## src/rtl/mem_access_stage.sv

```systemverilog
// Data-memory access stage between the EX_MEM and MEM_WB pipeline registers.
// Issues loads/stores to a variable-latency data memory over a req/ack
// handshake, supports byte/half/word sizes, stalls the upstream pipeline while
// an access is outstanding, and produces the write-back value plus a
// bubble-qualified RegWrite for MEM_WB.
//
// Ports:
//   Clk, Rst                 clock, synchronous active-low reset
//   EX_MEM_*                 instruction fields from the EX_MEM register
//   MemReq/MemWe/MemAddr/
//   MemWData/MemBe           request side of the data-memory handshake
//   MemAck/MemRData          completion and read data from the memory
//   MemoryToRegisterMux      write-back value to MEM_WB
//   MEM_RegWrite             RegWrite to MEM_WB, 0 on bubbles and faults
//   Stall                    freeze the upstream pipeline this cycle
//   MisalignExc/BusErr       one-cycle misaligned-access / timeout flags
module mem_access_stage #(
  parameter int unsigned TIMEOUT = 64,
  parameter int unsigned CNT_W   = 7
) (
  input  logic        Clk,
  input  logic        Rst,
  input  logic [31:0] EX_MEM_ALUResult,
  input  logic [31:0] EX_MEM_WriteData,
  input  logic        EX_MEM_MemRead,
  input  logic        EX_MEM_MemWrite,
  input  logic [1:0]  EX_MEM_Size,
  input  logic        EX_MEM_SignExt,
  input  logic        EX_MEM_RegWrite,
  output logic        MemReq,
  output logic        MemWe,
  output logic [31:0] MemAddr,
  output logic [31:0] MemWData,
  output logic [3:0]  MemBe,
  input  logic        MemAck,
  input  logic [31:0] MemRData,
  output logic [31:0] MemoryToRegisterMux,
  output logic        MEM_RegWrite,
  output logic        Stall,
  output logic        MisalignExc,
  output logic        BusErr
);

  typedef enum logic [1:0] {StIdle, StWait, StDone} state_e;

  state_e            state_q, state_d;
  logic [31:0]       cap_data_q, cap_data_d;
  logic              fault_q, fault_d;
  logic [CNT_W-1:0]  cnt_q, cnt_d;

  logic        access;
  logic        misaligned;
  logic [1:0]  addr_lo;
  logic [31:0] rdata_shifted;
  logic [15:0] rdata_half;
  logic [31:0] load_data;

  assign addr_lo    = EX_MEM_ALUResult[1:0];
  assign access     = EX_MEM_MemRead | EX_MEM_MemWrite;
  assign misaligned = ((EX_MEM_Size == 2'b01) & addr_lo[0]) |
                      (EX_MEM_Size[1] & (addr_lo != 2'b00));

  // Byte lane moved down to bits [7:0]; half lane picked by addr[1].
  assign rdata_shifted = MemRData >> {addr_lo, 3'b000};
  assign rdata_half    = addr_lo[1] ? MemRData[31:16] : MemRData[15:0];

  always_comb begin
    load_data = MemRData;
    case (EX_MEM_Size)
      2'b00:   load_data = {{24{EX_MEM_SignExt & rdata_shifted[7]}}, rdata_shifted[7:0]};
      2'b01:   load_data = {{16{EX_MEM_SignExt & rdata_half[15]}}, rdata_half};
      default: load_data = MemRData;
    endcase
  end

  // Request-side address/data/enables depend only on the (held) EX_MEM fields,
  // so they stay stable for the whole time MemReq is asserted.
  assign MemAddr = {EX_MEM_ALUResult[31:2], 2'b00};

  always_comb begin
    MemWData = EX_MEM_WriteData;
    MemBe    = 4'b1111;
    if (EX_MEM_MemWrite) begin
      case (EX_MEM_Size)
        2'b00: begin
          MemWData = {4{EX_MEM_WriteData[7:0]}};
          MemBe    = 4'b0001 << addr_lo;
        end
        2'b01: begin
          MemWData = {2{EX_MEM_WriteData[15:0]}};
          MemBe    = addr_lo[1] ? 4'b1100 : 4'b0011;
        end
        default: begin
          MemWData = EX_MEM_WriteData;
          MemBe    = 4'b1111;
        end
      endcase
    end
  end

  // State register.
  always_ff @(posedge Clk) begin
    if (!Rst) begin
      state_q    <= StIdle;
      cap_data_q <= 32'h0;
      fault_q    <= 1'b0;
      cnt_q      <= '0;
    end else begin
      state_q    <= state_d;
      cap_data_q <= cap_data_d;
      fault_q    <= fault_d;
      cnt_q      <= cnt_d;
    end
  end

  // Next-state logic. cnt_q holds the number of request cycles already spent,
  // so the current WAIT cycle is request cycle cnt_q+1; the timeout fires on
  // request cycle TIMEOUT, giving exactly TIMEOUT stall cycles.
  always_comb begin
    state_d    = state_q;
    cap_data_d = cap_data_q;
    fault_d    = fault_q;
    cnt_d      = cnt_q;
    unique case (state_q)
      StIdle: begin
        if (access && !misaligned) begin
          cnt_d = CNT_W'(1);
          if (MemAck) begin
            state_d    = StDone;
            cap_data_d = EX_MEM_MemRead ? load_data : 32'h0;
            fault_d    = 1'b0;
          end else begin
            state_d = StWait;
          end
        end
      end
      StWait: begin
        cnt_d = cnt_q + CNT_W'(1);
        if (MemAck) begin
          state_d    = StDone;
          cap_data_d = EX_MEM_MemRead ? load_data : 32'h0;
          fault_d    = 1'b0;
        end else if (cnt_q == CNT_W'(TIMEOUT - 1)) begin
          state_d    = StDone;
          cap_data_d = 32'h0;
          fault_d    = 1'b1;
        end
      end
      StDone: begin
        state_d = StIdle;
      end
      default: begin
        state_d = StIdle;
      end
    endcase
  end

  // Outputs. Everything visible to the pipeline is forced low while in reset,
  // which also drops a request abandoned by a reset in WAIT.
  always_comb begin
    MemReq              = 1'b0;
    Stall               = 1'b0;
    MEM_RegWrite        = 1'b0;
    MisalignExc         = 1'b0;
    BusErr              = 1'b0;
    MemoryToRegisterMux = 32'h0;
    if (Rst) begin
      unique case (state_q)
        StIdle: begin
          MemoryToRegisterMux = EX_MEM_ALUResult;
          if (!access) begin
            MEM_RegWrite = EX_MEM_RegWrite;
          end else if (misaligned) begin
            MisalignExc = 1'b1;
          end else begin
            MemReq = 1'b1;
            Stall  = 1'b1;
          end
        end
        StWait: begin
          MemoryToRegisterMux = EX_MEM_ALUResult;
          MemReq              = 1'b1;
          Stall               = 1'b1;
        end
        StDone: begin
          MemoryToRegisterMux = EX_MEM_MemRead ? cap_data_q : EX_MEM_ALUResult;
          MEM_RegWrite        = EX_MEM_RegWrite & ~fault_q;
          BusErr              = fault_q;
        end
        default: begin
          MemoryToRegisterMux = 32'h0;
        end
      endcase
    end
  end

  assign MemWe = MemReq & EX_MEM_MemWrite;

endmodule

```

## config.mk

```make
export PLATFORM = asap7
export DESIGN_NAME = mem_access_stage
export DESIGN_NICKNAME = d
export VERILOG_FILES = /design/src/rtl/mem_access_stage.sv
export SDC_FILE = /design/constraint.sdc
export NUM_CORES = 1
export LEC_CHECK = 0
export ABC_AREA = 1
export ABC_CLOCK_PERIOD_IN_PS = 410
export BUFFER_PORTS_ARGS = -buffer_cell BUFx2_ASAP7_75t_R
export CAP_MARGIN = 20
export CORE_MARGIN = 1
export CORE_UTILIZATION = 40
export CORNER = TC
export DETAILED_ROUTE_END_ITERATION = 12
export GPL_TIMING_DRIVEN = 1
export HOLD_SLACK_MARGIN = 12.0
export PLACE_DENSITY = 0.75
export SETUP_SLACK_MARGIN = 5.0
export SKIP_CTS_REPAIR_TIMING = 1
export SYNTH_ARGS = -nofsm -noshare
export SYNTH_HDL_FRONTEND = slang
export SYNTH_SLANG_ARGS = --single-unit
```

## constraint.sdc

```tcl
# times in ps, capacitances in fF
create_clock -name Clk -period 410 [get_ports Clk]
set_input_delay 82 -clock Clk [delete_from_list [all_inputs] [get_ports Clk]]
set_output_delay 82 -clock Clk [all_outputs]
set_load 1 [all_outputs]
```

# Word level (Yosys, flattened, before mapping)
# Cells that the tools add are included.
# W data, S select, Z words.
dict set report totals {
  input_bits 105
  elab_cells 74
  regBits 42
}
dict set report op_classes {
  n_eq_ne 7
  shift 2
  n_addsub 1
  mux 41
  n_bitwise 9
  reduce_logical 10
}
# cell count
set op_table {}
lappend op_table {{$mux W32} 8}
lappend op_table {{$pmux W32 S2} 4}
lappend op_table {{$shr A32 B5 Y8} 1}
lappend op_table {{$mux W16} 1}
lappend op_table {{$mux W1} 15}
lappend op_table {{$pmux W7 S2} 1}
lappend op_table {{$mux W2} 4}
lappend op_table {{$mux W4} 2}
lappend op_table {{$pmux W4 S2} 1}
lappend op_table {{$add A7 B1 Y7 const B} 1}
lappend op_table {{$eq A7 B6 Y1 const B} 1}
lappend op_table {{$mux W7} 1}
lappend op_table {{$and A1 B1 Y1} 6}
lappend op_table {{$pmux W1 S2} 3}
lappend op_table {{$eq A2 B1 Y1 const B} 2}
lappend op_table {{$logic_not A2 Y1} 2}
lappend op_table {{$ne A2 B2 Y1 const B} 2}
lappend op_table {{$pmux W2 S2} 1}
lappend op_table {{$reduce_and A2 Y1} 2}
lappend op_table {{$reduce_and A4 Y1} 1}
lappend op_table {{$reduce_bool A2 Y1} 2}
lappend op_table {{$shl A1 B2 Y4 const A} 1}
lappend op_table {{$ne A3 B3 Y1 const B} 1}
lappend op_table {{$eq A2 B2 Y1 const B} 1}
lappend op_table {{5 further kinds} 6}

# Longest topological paths before layout
# Gate-level depths: netlist of run 1.
dict set report depth {
  depth_word 8
  depth_mapped 10
  mapped_depth_nobuf 8
}

# Worst setup path after synthesis of run 1
# Ideal clock, no wire load.
dict set report synth_timing {
  path_type {input port to output port}
  startpoint {input port EX_MEM_ALUResult[1]}
  endpoint {output port Stall}
  setup_slack_ps 81.7
  path_buffers 2
  arrival_ps 246.3
  cell_stages 6
  t_required_ps 328.0
  path_cell_list {BUFx6f -> NOR2x2 -> OAI21x1 -> AOI21x1 -> AND2x2 -> BUFx2}
}
dict set report synth_between {
  elab_chain_len 7
}
# element line
set synth_lines {}
lappend synth_lines {{from (decl)} 23} ;# input logic [31:0] EX_MEM_ALUResult,
lappend synth_lines {{$reduce_bool A2 Y1} 61} ;# (EX_MEM_Size[1] & (addr_lo != 2'b00));
lappend synth_lines {{$and A1 B1 Y1} 61}
lappend synth_lines {{$or A1 B1 Y1} 60} ;# assign misaligned = ((EX_MEM_Size == 2'b01) & addr_lo[0]) |
lappend synth_lines {{$mux W1 (2 in a row)} -}
lappend synth_lines {{$pmux W1 S2} -}
lappend synth_lines {{$mux W1} -}
lappend synth_lines {{to (decl)} 39} ;# output logic Stall,
# No other way between the ends.

# Worst setup path in the final report of run 1
dict set report layout_timing {
  startpoint {register state_q[1]}
  endpoint {output port MemoryToRegisterMux[18]}
}
dict set report layout_between {
  elab_chain_len 4
  elab_cells_between_ends 6
  classes_between {eq/ne (2); mux (2); reduce/logical (2)}
}
# element line
set layout_lines {}
lappend layout_lines {{from (decl)} 46} ;# state_e state_q, state_d;
lappend layout_lines {{from (signal assigned)} 104} ;# state_q <= StIdle;
lappend layout_lines {{from (signal assigned)} 109} ;# state_q <= state_d;
lappend layout_lines {{$eq A2 B1 Y1 / $logic_not A2 Y1 (equally long branches)} 168} ;# unique case (state_q)
lappend layout_lines {{$reduce_or A2 Y1 (no source line)} -}
lappend layout_lines {{$pmux W32 S2 (*)} 168}
lappend layout_lines {{$mux W32 (*)} 167} ;# if (Rst) begin
lappend layout_lines {{to (decl)} 37} ;# output logic [31:0] MemoryToRegisterMux,
# Mark *: on every way between the ends. The rest lies on a longest branch, timed or not.

==> impl_metrics.csv, run 1 <==
group,metric,value,unit
critical_path,worst-setup-path-type,"reg2out",
cts,insertion_delay,56,ps
route,drc,0,
cts,cts.sinks,42,
route,drt-total-wl,1633,um
layout,area_growth,22.20,%
synth,avgSynthCellArea,0.1096,um^2
layout,post-route-util,50.48,%
placement,place_ws,45.13,ps
timing,min_period_over_period,96.20,%
synth,synth_top_area_share,20.54,%
floorplan,start_util,41.31,%
cts,htreeDepth,2,
critical_path,rr_worst_depth,9,
hold_path,min_path_type,"in2reg",
synth,synth-main-ff-cell,"DFFHQNx1",
route,antenna_left,0,
synth,async_reset_ff_share,0,%
timing,skew,2.044,ps
synth,yosys.cell_types.count,26,
run_status,status,"completed",
synth,syn-instance-count,544,
synth,synth_area_leader_cell,"DFFHQNx1",
floorplan,chipWidth,14.21,um
critical_path,r2r-start,"cnt_q[0]",
global_route,grt_max_degree,45,
cts,cts_tree,"done",
floorplan,rows,44,
critical_path,cp-start-kind,"flip-flop",
synth,synthTopCellsByArea,"DFFHQNx1 (21%), OAI21x1 (13%), BUFx2 (9.5%), AND2x2 (8.4%), AOI21x1 (8.0%)",
placement,port_buffers,208,
route,dr.pass1.iters,4,
timing,max-slew-margin-rel,53.65,%
layout,drive_gt1_share,43.56,%
critical_path,r2r_end,"fault_q",
cts,cts.path.max_buffers,2,
global_route,grt.overflow.total,0,
placement,place_area,71.97,um^2
route,route.m4.wl,246,um
global_route,grt_usage,9.702,%
timing,min_period,394.4,ps
cts,root_buffer,"BUFx4",
route,routed.top_layer,"M5",
route,wl_m2,555,um
floorplan,dieArea,201.9,um^2
placement,dpl.hpwl,1341,um
timing,drv_slew,0,
timing,finalSetupViolCount,0,
synth,yosysMostFrequentCell,"BUFx2",
power_and_ir_drop,power-per-cell-area,4889,nW/um^2
synth,synth_area,59.63,um^2
global_route,grt_pass1_wl,2505,um
route,route.m3.wl,717,um
critical_path,reg2reg_slack,82,ps
floorplan,core,144.3,um^2
hold_path,holdPathStages,5,
cts,cts_buffers,5,
critical_path,crit_fanout,23,
synth,synth_commonest_cells,"BUFx2 (78), OAI21x1 (67), AND2x2 (57)",
flow_run,max_cap_violations,0,
critical_path,crit_path_end_kind,"output port",
critical_path,startpoint,"state_q[1]",
synth,yosys_warnings,1,
floorplan,ios,211,
route,vias,5374,
critical_path,critical_path_arrival,312,ps
timing,hold_ws,61.11,ps
synth,yosysSeqAreaShare,20.54,%
power_and_ir_drop,peakVddDrop,1.629,mV
route,avgViaCountPerCell,6.899,
global_route,grt_pass1_vias,5213,
layout,nFillCells,743,
timing,setup_ws,15.59,ps
critical_path,setup.worst_path.end,"MemoryToRegisterMux[18]",
route,wl_per_cell,2.096,um
layout,final_area,72.87,um^2
timing,fin_tns_setup,0,ps
timing,fmax,2535,MHz
placement,place_congestion,0.5867,
floorplan,die_y,14.21,um
layout,final_nets,795,
cts,clkSlewWorstSetupHoldPaths,26,ps
route,drtIter0Drc,155,
timing,hold_violations,0,
timing,rsz0062_at_grt,"false",
synth,synth-seq-cells,42,
critical_path,critPathRequiredTime,328,ps
timing,worst_slew_pin_slew,148.3,ps
power_and_ir_drop,power_leakage,59.55,nW
layout,num_antenna_cells,0,
-- registers in the layout, summed over array words and instances, names as in the netlist --
register / count
cap_data_q: 32
cnt_q: 7
state_q: 2
fault_q: 1
-- cell type report --
class | count | area [um^2] | share of cell area [%]
clock buffers | 8 | 0.9040 | 1.240
inverters | 55 | 2.435 | 3.341
multi-input cells | 359 | 37.75 | 51.80
flip-flops and latches | 42 | 12.25 | 16.81
well taps | 88 | 2.566 | 3.521
tie cells | 2 | 0.08748 | 0.1200
repair buffers | 225 | 16.88 | 23.17
-- logic make-up after synthesis --
logic type | after synthesis | share of synthesized area (%)
DFF | 42 | 20.54
and+or+nand+nor | 153 | 22.89
buffers and inverters | 142 | 16.09
other | 1 | 0.07335
AOI/OAI and AO/OA | 206 | 40.42
-- metal layers --
layer	up-vias	track usage [%]
M5	0	4.141
M1	2127	-
M4	103	5.032
M7	-	0
M6	0	0
M2	2756	20.03
M3	388	18.37
-- critical path, stage by stage (launching register included) --
cell	delay, ps
DFFHQNx1	80
NOR2x1	54
BUFx6f	42
AO32x1	35
AND2x2	20
BUFx2	20
-- through the flow --
stage / cells / power (mW)
2_1_floorplan: 545 / 0.2404
3_3_place_gp: 771 / 0.2806
3_5_place_dp: 771 / 0.2822
4_1_cts: 779 / 0.3565
5_1_grt: 779 / 0.3674
6_report: 779 / 0.3563
-- power by group --
| part | switching [mW] | internal [mW] | leakage (nW) |
|---|---|---|---|
| Clock | 0.0401 | 0.0391 | 1.11 |
| Combinational | 0.0802 | 0.0671 | 49.2 |
| Sequential | 0.00238 | 0.127 | 9.25 |
| Total | 0.123 | 0.233 | 59.6 |
-- layout by cell type (no fill, tap or decap), types with 4 or more instances in the layout --
cell type    n
AND2x2      57
OAI21x1     67
INVx1       53
BUFx2      209
AO32x1      33
AO21x1      25
BUFx6f       4
OR3x1        5
AO22x1      24
AND3x1      28
AOI22x1      8
NAND2x1     43
AOI21x1     41
NOR2x1      14
BUFx4        5
BUFx3       13
DFFHQNx1    42
-- worst min-delay path by stage --
stage	start	endpoint
after CTS	MemRData[6]	cap_data_q[6]
after floorplan	cap_data_q[7]	cap_data_q[7]
final	MemRData[6]	cap_data_q[6]
after global routing	MemRData[6]	cap_data_q[6]
after global placement	cap_data_q[1]	cap_data_q[1]
after detailed placement	cap_data_q[3]	cap_data_q[3]
(Power assumes the default switching activity.)
==> run 2: changes to the inputs <==
- ABC_AREA: 1 -> not set
- CORE_MARGIN: 1 -> not set
- PLACE_DENSITY: 0.75 -> 0.76
==> run 2 against run 1 <==
Effect of this change:
- final cell count fell by 9.1%
- worst hold slack got worse by 17 ps
- combinational power decreased by 14%
- die area fell by 10%
- design area down 9.0%
- fmax up 3.4%
- setup slack better by 13 ps
- clock skew grew 1.6 ps
- core utilization rose by 0.86 points
- wire length shrank 6.7%
- critical path type is now in2out
==> impl_metrics.csv, run 2 <==
group,metric,value,unit
layout,nFillCells,716,
synth,synth-main-ff-cell,"DFFHQNx1",
layout,regMostFlops,"cap_data_q",
timing,skew,3.648,ps
power_and_ir_drop,switching_share,28.92,%
cts,clkSlewWorstSetupHoldPaths,24,ps
cts,insertion_delay,57,ps
floorplan,die_y,13.45,um
cts,htreeDepth,2,
floorplan,core,129.2,um^2
placement,place_inst,700,
synth,synth-seq-cells,42,
run_status,status,"completed",
synth,yosysSeqAreaShare,23.35,%
cts,cts_tree,"done",
route,vias,5207,
floorplan,start_util,40.60,%
synth,async_reset_ff_share,0,%
timing,hold_violations,0,
layout,regArea,12.25,um^2
hold_path,min_path_type,"in2reg",
layout,area_growth,26.46,%
critical_path,critical_path_arrival,299,ps
synth,synth_area,52.46,um^2
cts,cts_buffers,5,
layout,reg.largest.list,"cap_data_q: 32 flops, cnt_q: 7 flops, state_q: 2 flops",
timing,worst_slew_pin_slew,117.7,ps
layout,largest_reg_flops,32,
floorplan,chipWidth,13.45,um
timing,drv_slew,0,
cts,cts.path.max_buffers,2,
layout,final_cell_mix,"BUFx2 (208), AND2x2 (65), AO21x1 (54)",
critical_path,crit_path_cell_trace,"BUFx2 -> INVx1 -> NAND2x1 -> AO21x1 -> BUFx2",
power_and_ir_drop,seq_power_share,36.2,%
route,antenna_left,0,
power_and_ir_drop,power_leakage,57.06,nW
power_and_ir_drop,combPwrFrac,35.4,%
flow_run,max_cap_violations,0,
power_and_ir_drop,peakVddDrop,1.988,mV
synth,synth_commonest_cells,"BUFx2 (76), AND2x2 (65), AO21x1 (54)",
layout,fin_cells,708,
synth,syn-instance-count,476,
critical_path,crit_top_cell,"BUFx2",
layout,multi_input_area,32.28,um^2
layout,final_nets,728,
power_and_ir_drop,intPower,0.2554,mW
power_and_ir_drop,p_switching,0.1039,mW
cts,root_buffer,"BUFx4",
global_route,grt_pass1_wl,2325,um
global_route,grt_pass1_vias,4874,
synth,synthTopCellsByArea,"DFFHQNx1 (23%), AND2x2 (11%), BUFx2 (11%), AO21x1 (9.0%), AO22x1 (8.3%)",
route,avgViaCountPerCell,7.355,
layout,final_common_cell,"BUFx2",
critical_path,crit_fanout,22,
timing,min_period,381.3,ps
route,drc,0,
critical_path,worst-setup-path-type,"in2out",
timing,max-slew-margin-rel,63.20,%
synth,yosys_warnings,1,
placement,place_congestion,0.5875,
cts,cts.sinks,42,
synth,yosys.cell_types.count,34,
timing,fmax,2623,MHz
synth,yosysMostFrequentCell,"BUFx2",
global_route,grt.overflow.total,0,
floorplan,ios,211,
synth,synth_top_area_share,23.35,%
timing,fin_tns_setup,0,ps
critical_path,cp-start-kind,"input pin",
route,wl_per_cell,2.153,um
floorplan,dieArea,180.9,um^2
floorplan,rows,42,
layout,drive_gt1_share,54.81,%
synth,synth_area_leader_cell,"DFFHQNx1",
global_route,grt_usage,9.855,%
route,drt-total-wl,1524,um
layout,num_antenna_cells,0,
route,drtIter0Drc,93,
layout,post-route-util,51.34,%
power_and_ir_drop,pwr-share-clk,28.4,%
power_and_ir_drop,power-per-cell-area,5417,nW/um^2
route,dr.pass1.iters,4,
placement,port_buffers,208,
timing,rsz0062_at_grt,"false",
timing,finalSetupViolCount,0,
critical_path,crit_slowest_cell,"NAND2x1",
timing,min_period_over_period,93.00,%
critical_path,worst_path_largest_cell_delay,71,ps
critical_path,crit_path_end_kind,"output port",
synth,avgSynthCellArea,0.1102,um^2
placement,dpl.hpwl,1232,um
critical_path,critPathRequiredTime,328,ps
global_route,grt_max_degree,37,
==> run 2: cell count changes in the layout (fill, tap and decap cells not counted), moves of 9 or more <==
cell     delta
OAI21x1    -62
AOI21x1    -37
NAND2x1    -36
AO21x1     +29
OA21x2     +18
AO21x2     +10
AO22x1      +9
==> run 2: stage by stage <==
step	setup WS (ps)	hold slack [ps]	power, mW	cell area (um^2)
4_1_cts	31.34	43.83	0.3592	66.34
2_1_floorplan	103.3	58.06	0.2219	52.50
3_5_place_dp	32.96	61.53	0.2625	65.07
3_3_place_gp	38.49	60.56	0.2611	65.07
6_report	28.70	43.74	0.3594	66.34
5_1_grt	17.01	44.61	0.3691	66.34
==> run 2: worst max-delay path, delay by kind of cell <==
kind | cells | cell delay (ps)
buffers and inverters | 3 | 105
and+or+nand+nor | 1 | 71
AOI/OAI and AO/OA | 1 | 35
==> run 2: path summary, 6_finish.rpt <==
check / from / slack [ps] / cells after the start / to
worst max-delay path: EX_MEM_Size[1] / 29 / 5 / MemWData[30]
worst min-delay path: MemAck / 44 / 2 / fault_q
worst max register to register: cnt_q[1] / 101 / 5 / cap_data_q[28]
worst min register to register: fault_q / 61 / 1 / fault_q
==> run 2: cell families (layout without fill, tap and decap cells) <==
| group | count (synthesis) | after routing | share of synthesized area, % |
|---|---|---|---|
| buffers and inverters | 124 | 271 | 15.04 |
| other | 1 | 2 | 0.08338 |
| AO/OA/AOI/OAI | 184 | 184 | 39.91 |
| flip-flops | 42 | 42 | 23.35 |
| AND/OR/NAND/NOR | 125 | 125 | 21.62 |
==> run 2: layer usage <==
metal	part of all wire [%]	vias up	routed length, um	GRT usage (%)
M7	0	-	0	0
M6	0	0	0	0
M5	9.2	0	140	4.988
M4	14	160	206	4.393
M3	45	475	682	18.99
M2	32	2597	494	20.05
M1	-	1975	-	-
==> run 2: power by group through the flow <==
stage | clock network [mW] | registers (mW) | logic, mW
finish | 0.102 | 0.130 | 0.127
global route | 0.106 | 0.130 | 0.133
CTS | 0.102 | 0.130 | 0.128
detailed placement | 0 | 0.135 | 0.127
global placement | 0 | 0.135 | 0.126
floorplan | 0 | 0.135 | 0.0870
==> run 2: cell type report <==
class                   count  share of cell area, %
inverters                  45                  2.967
repair buffers            218                  24.18
multi-input cells         309                  48.66
well taps                  84                  3.692
clock buffers               8                  1.912
flip-flops and latches     42                  18.46
tie cells                   2                 0.1319
==> run 3: changes to the inputs <==
- CORE_UTILIZATION: 40 -> 52
- PLACE_DENSITY: 0.76 -> 0.94
==> run 3 against run 2 <==
Effect of this change:
- highest routed layer is now M6
- clock skew grew 1.6 ps
- count of clock-buffer cells in the layout is 2 lower
- critical path depth up 1
- sequential share of layout area increased by 0.29 points
- die area decreased by 20%
- design area decreased by 1.5%
==> impl_metrics.csv, run 3 (same netlist as run 2, synthesis figures left out) <==
group,metric,value,unit
run_status,status,"completed",
layout,regMostFlops,"cap_data_q",
cts,htreeDepth,2,
critical_path,r2r_end,"cap_data_q[22]",
cts,cts.sinks,42,
route,drtIter0Drc,168,
timing,hold_violations,0,
timing,min_period_over_period,96.46,%
critical_path,worst-setup-path-type,"reg2out",
critical_path,crit_path_cell_trace,"INVx1 -> AND3x1 -> BUFx3 -> AO22x1 -> AND2x2 -> BUFx2",
layout,largest_reg_flops,32,
global_route,grt_max_degree,38,
power_and_ir_drop,peakVddDrop,1.773,mV
cts,cts_tree,"done",
critical_path,crit_slowest_cell,"DFFHQNx1",
timing,skew,5.267,ps
cts,cts.path.max_buffers,2,
layout,final_cell_mix,"BUFx2 (213), AND2x2 (65), AO21x1 (54)",
global_route,grt_pass1_vias,4886,
floorplan,chipWidth,12.04,um
flow_run,max_cap_violations,0,
critical_path,critical_path_arrival,314,ps
route,vias,5214,
placement,dpl.hpwl,1199,um
critical_path,critPathBufInv,3,
route,route.m4.wl,248,um
hold_path,holdPathStages,2,
critical_path,cp-start-kind,"flip-flop",
timing,min_period,395.5,ps
layout,drive_gt1_share,54.82,%
floorplan,core,97.10,um^2
route,dr.pass1.iters,4,
floorplan,start_util,54.02,%
placement,place_ws,39.50,ps
layout,final_nets,726,
cts,insertion_delay,56,ps
timing,worst_slew_pin_slew,118.9,ps
route,wl_m2,444,um
floorplan,dieArea,145.1,um^2
placement,place_congestion,0.6136,
timing,fmax,2528,MHz
floorplan,die_y,12.04,um
timing,rsz0062_at_grt,"false",
placement,port_buffers,208,
timing,setup_ws,14.50,ps
critical_path,startpoint,"state_q[1]",
route,drt-total-wl,1484,um
route,drc,0,
cts,cts_buffers,5,
cts,root_buffer,"BUFx2",
critical_path,r2r-start,"cnt_q[1]",
power_and_ir_drop,power_leakage,56.04,nW
hold_path,min_path_type,"in2reg",
route,route.m3.wl,664,um
layout,post-route-util,67.33,%
timing,fin_tns_setup,0,ps
route,avgViaCountPerCell,7.513,
critical_path,reg2reg_slack,95,ps
layout,num_antenna_cells,0,
critical_path,crit_fanout,32,
critical_path,crit_path_end_kind,"output port",
critical_path,path_depth,6,
layout,reg.largest.list,"cap_data_q: 32 flops, cnt_q: 7 flops, state_q: 2 flops",
critical_path,path_delay_family,"flip-flops",
layout,area_growth,24.62,%
critical_path,setup.worst_path.end,"MemoryToRegisterMux[20]",
global_route,grt_pass1_wl,2305,um
critical_path,critPathRequiredTime,328,ps
global_route,grt_usage,11.90,%
global_route,grt.overflow.total,0,
floorplan,rows,36,
route,antenna_left,0,
layout,final_common_cell,"BUFx2",
power_and_ir_drop,power-per-cell-area,4986,nW/um^2
floorplan,ios,211,
timing,drv_slew,0,
critical_path,worst_path_largest_cell_delay,87,ps
cts,clkSlewWorstSetupHoldPaths,42,ps
critical_path,rr_worst_depth,5,
timing,finalSetupViolCount,0,
route,wl_per_cell,2.138,um
timing,max-slew-margin-rel,62.84,%
-- run 3: cell types whose count changed in the layout (fill, tap and decap cells not counted), sizes merged --
cell	previous run	this run
BUF	226	222
INV	45	47
-- run 3: stage by stage --
stage | total power, mW | cell area, um^2 | hold WS, ps | instances
floorplan | 0.2219 | 52.50 | 58.06 | 477
global placement | 0.2595 | 64.60 | 60.57 | 686
detailed placement | 0.2614 | 64.60 | 62.48 | 686
CTS | 0.3255 | 65.36 | 39.47 | 694
global route | 0.3355 | 65.38 | 39.00 | 694
finish | 0.3260 | 65.38 | 39.80 | 694
-- run 3: worst min path at each step --
stage | slack [ps] | from | to
floorplan | 58 | fault_q | fault_q
global placement | 61 | fault_q | fault_q
detailed placement | 62 | fault_q | fault_q
CTS | 39 | MemAck | fault_q
global route | 39 | MemAck | fault_q
finish | 40 | MemAck | fault_q
-- run 3: routing by layer --
metal | GRT usage, % | share of wire [%] | vias up
M1 | - | - | 1971
M2 | 23.92 | 30 | 2535
M3 | 22.93 | 45 | 565
M4 | 5.648 | 17 | 141
M5 | 5.948 | 8.5 | 2
M6 | 0 | 0.067 | 0
M7 | 0 | 0 | -
-- run 3: where the power goes --
part           switching, mW  total [mW]  leakage (nW)  internal [mW]
registers            0.00347       0.131          9.31          0.127
logic                 0.0589       0.126          45.9         0.0666
clock network         0.0442      0.0697         0.878         0.0255
total                  0.107       0.326          56.0          0.219
-- run 3: layout make-up --
type	count	area (um^2)
sequential	42	12.26
tap	72	2.100
tie	2	0.08748
clock inverter	2	0.1895
timing repair buffer	216	15.92
fill	501	31.73
clock buffer	6	0.5686
inverter	45	1.968
multi-input combinational	309	32.28
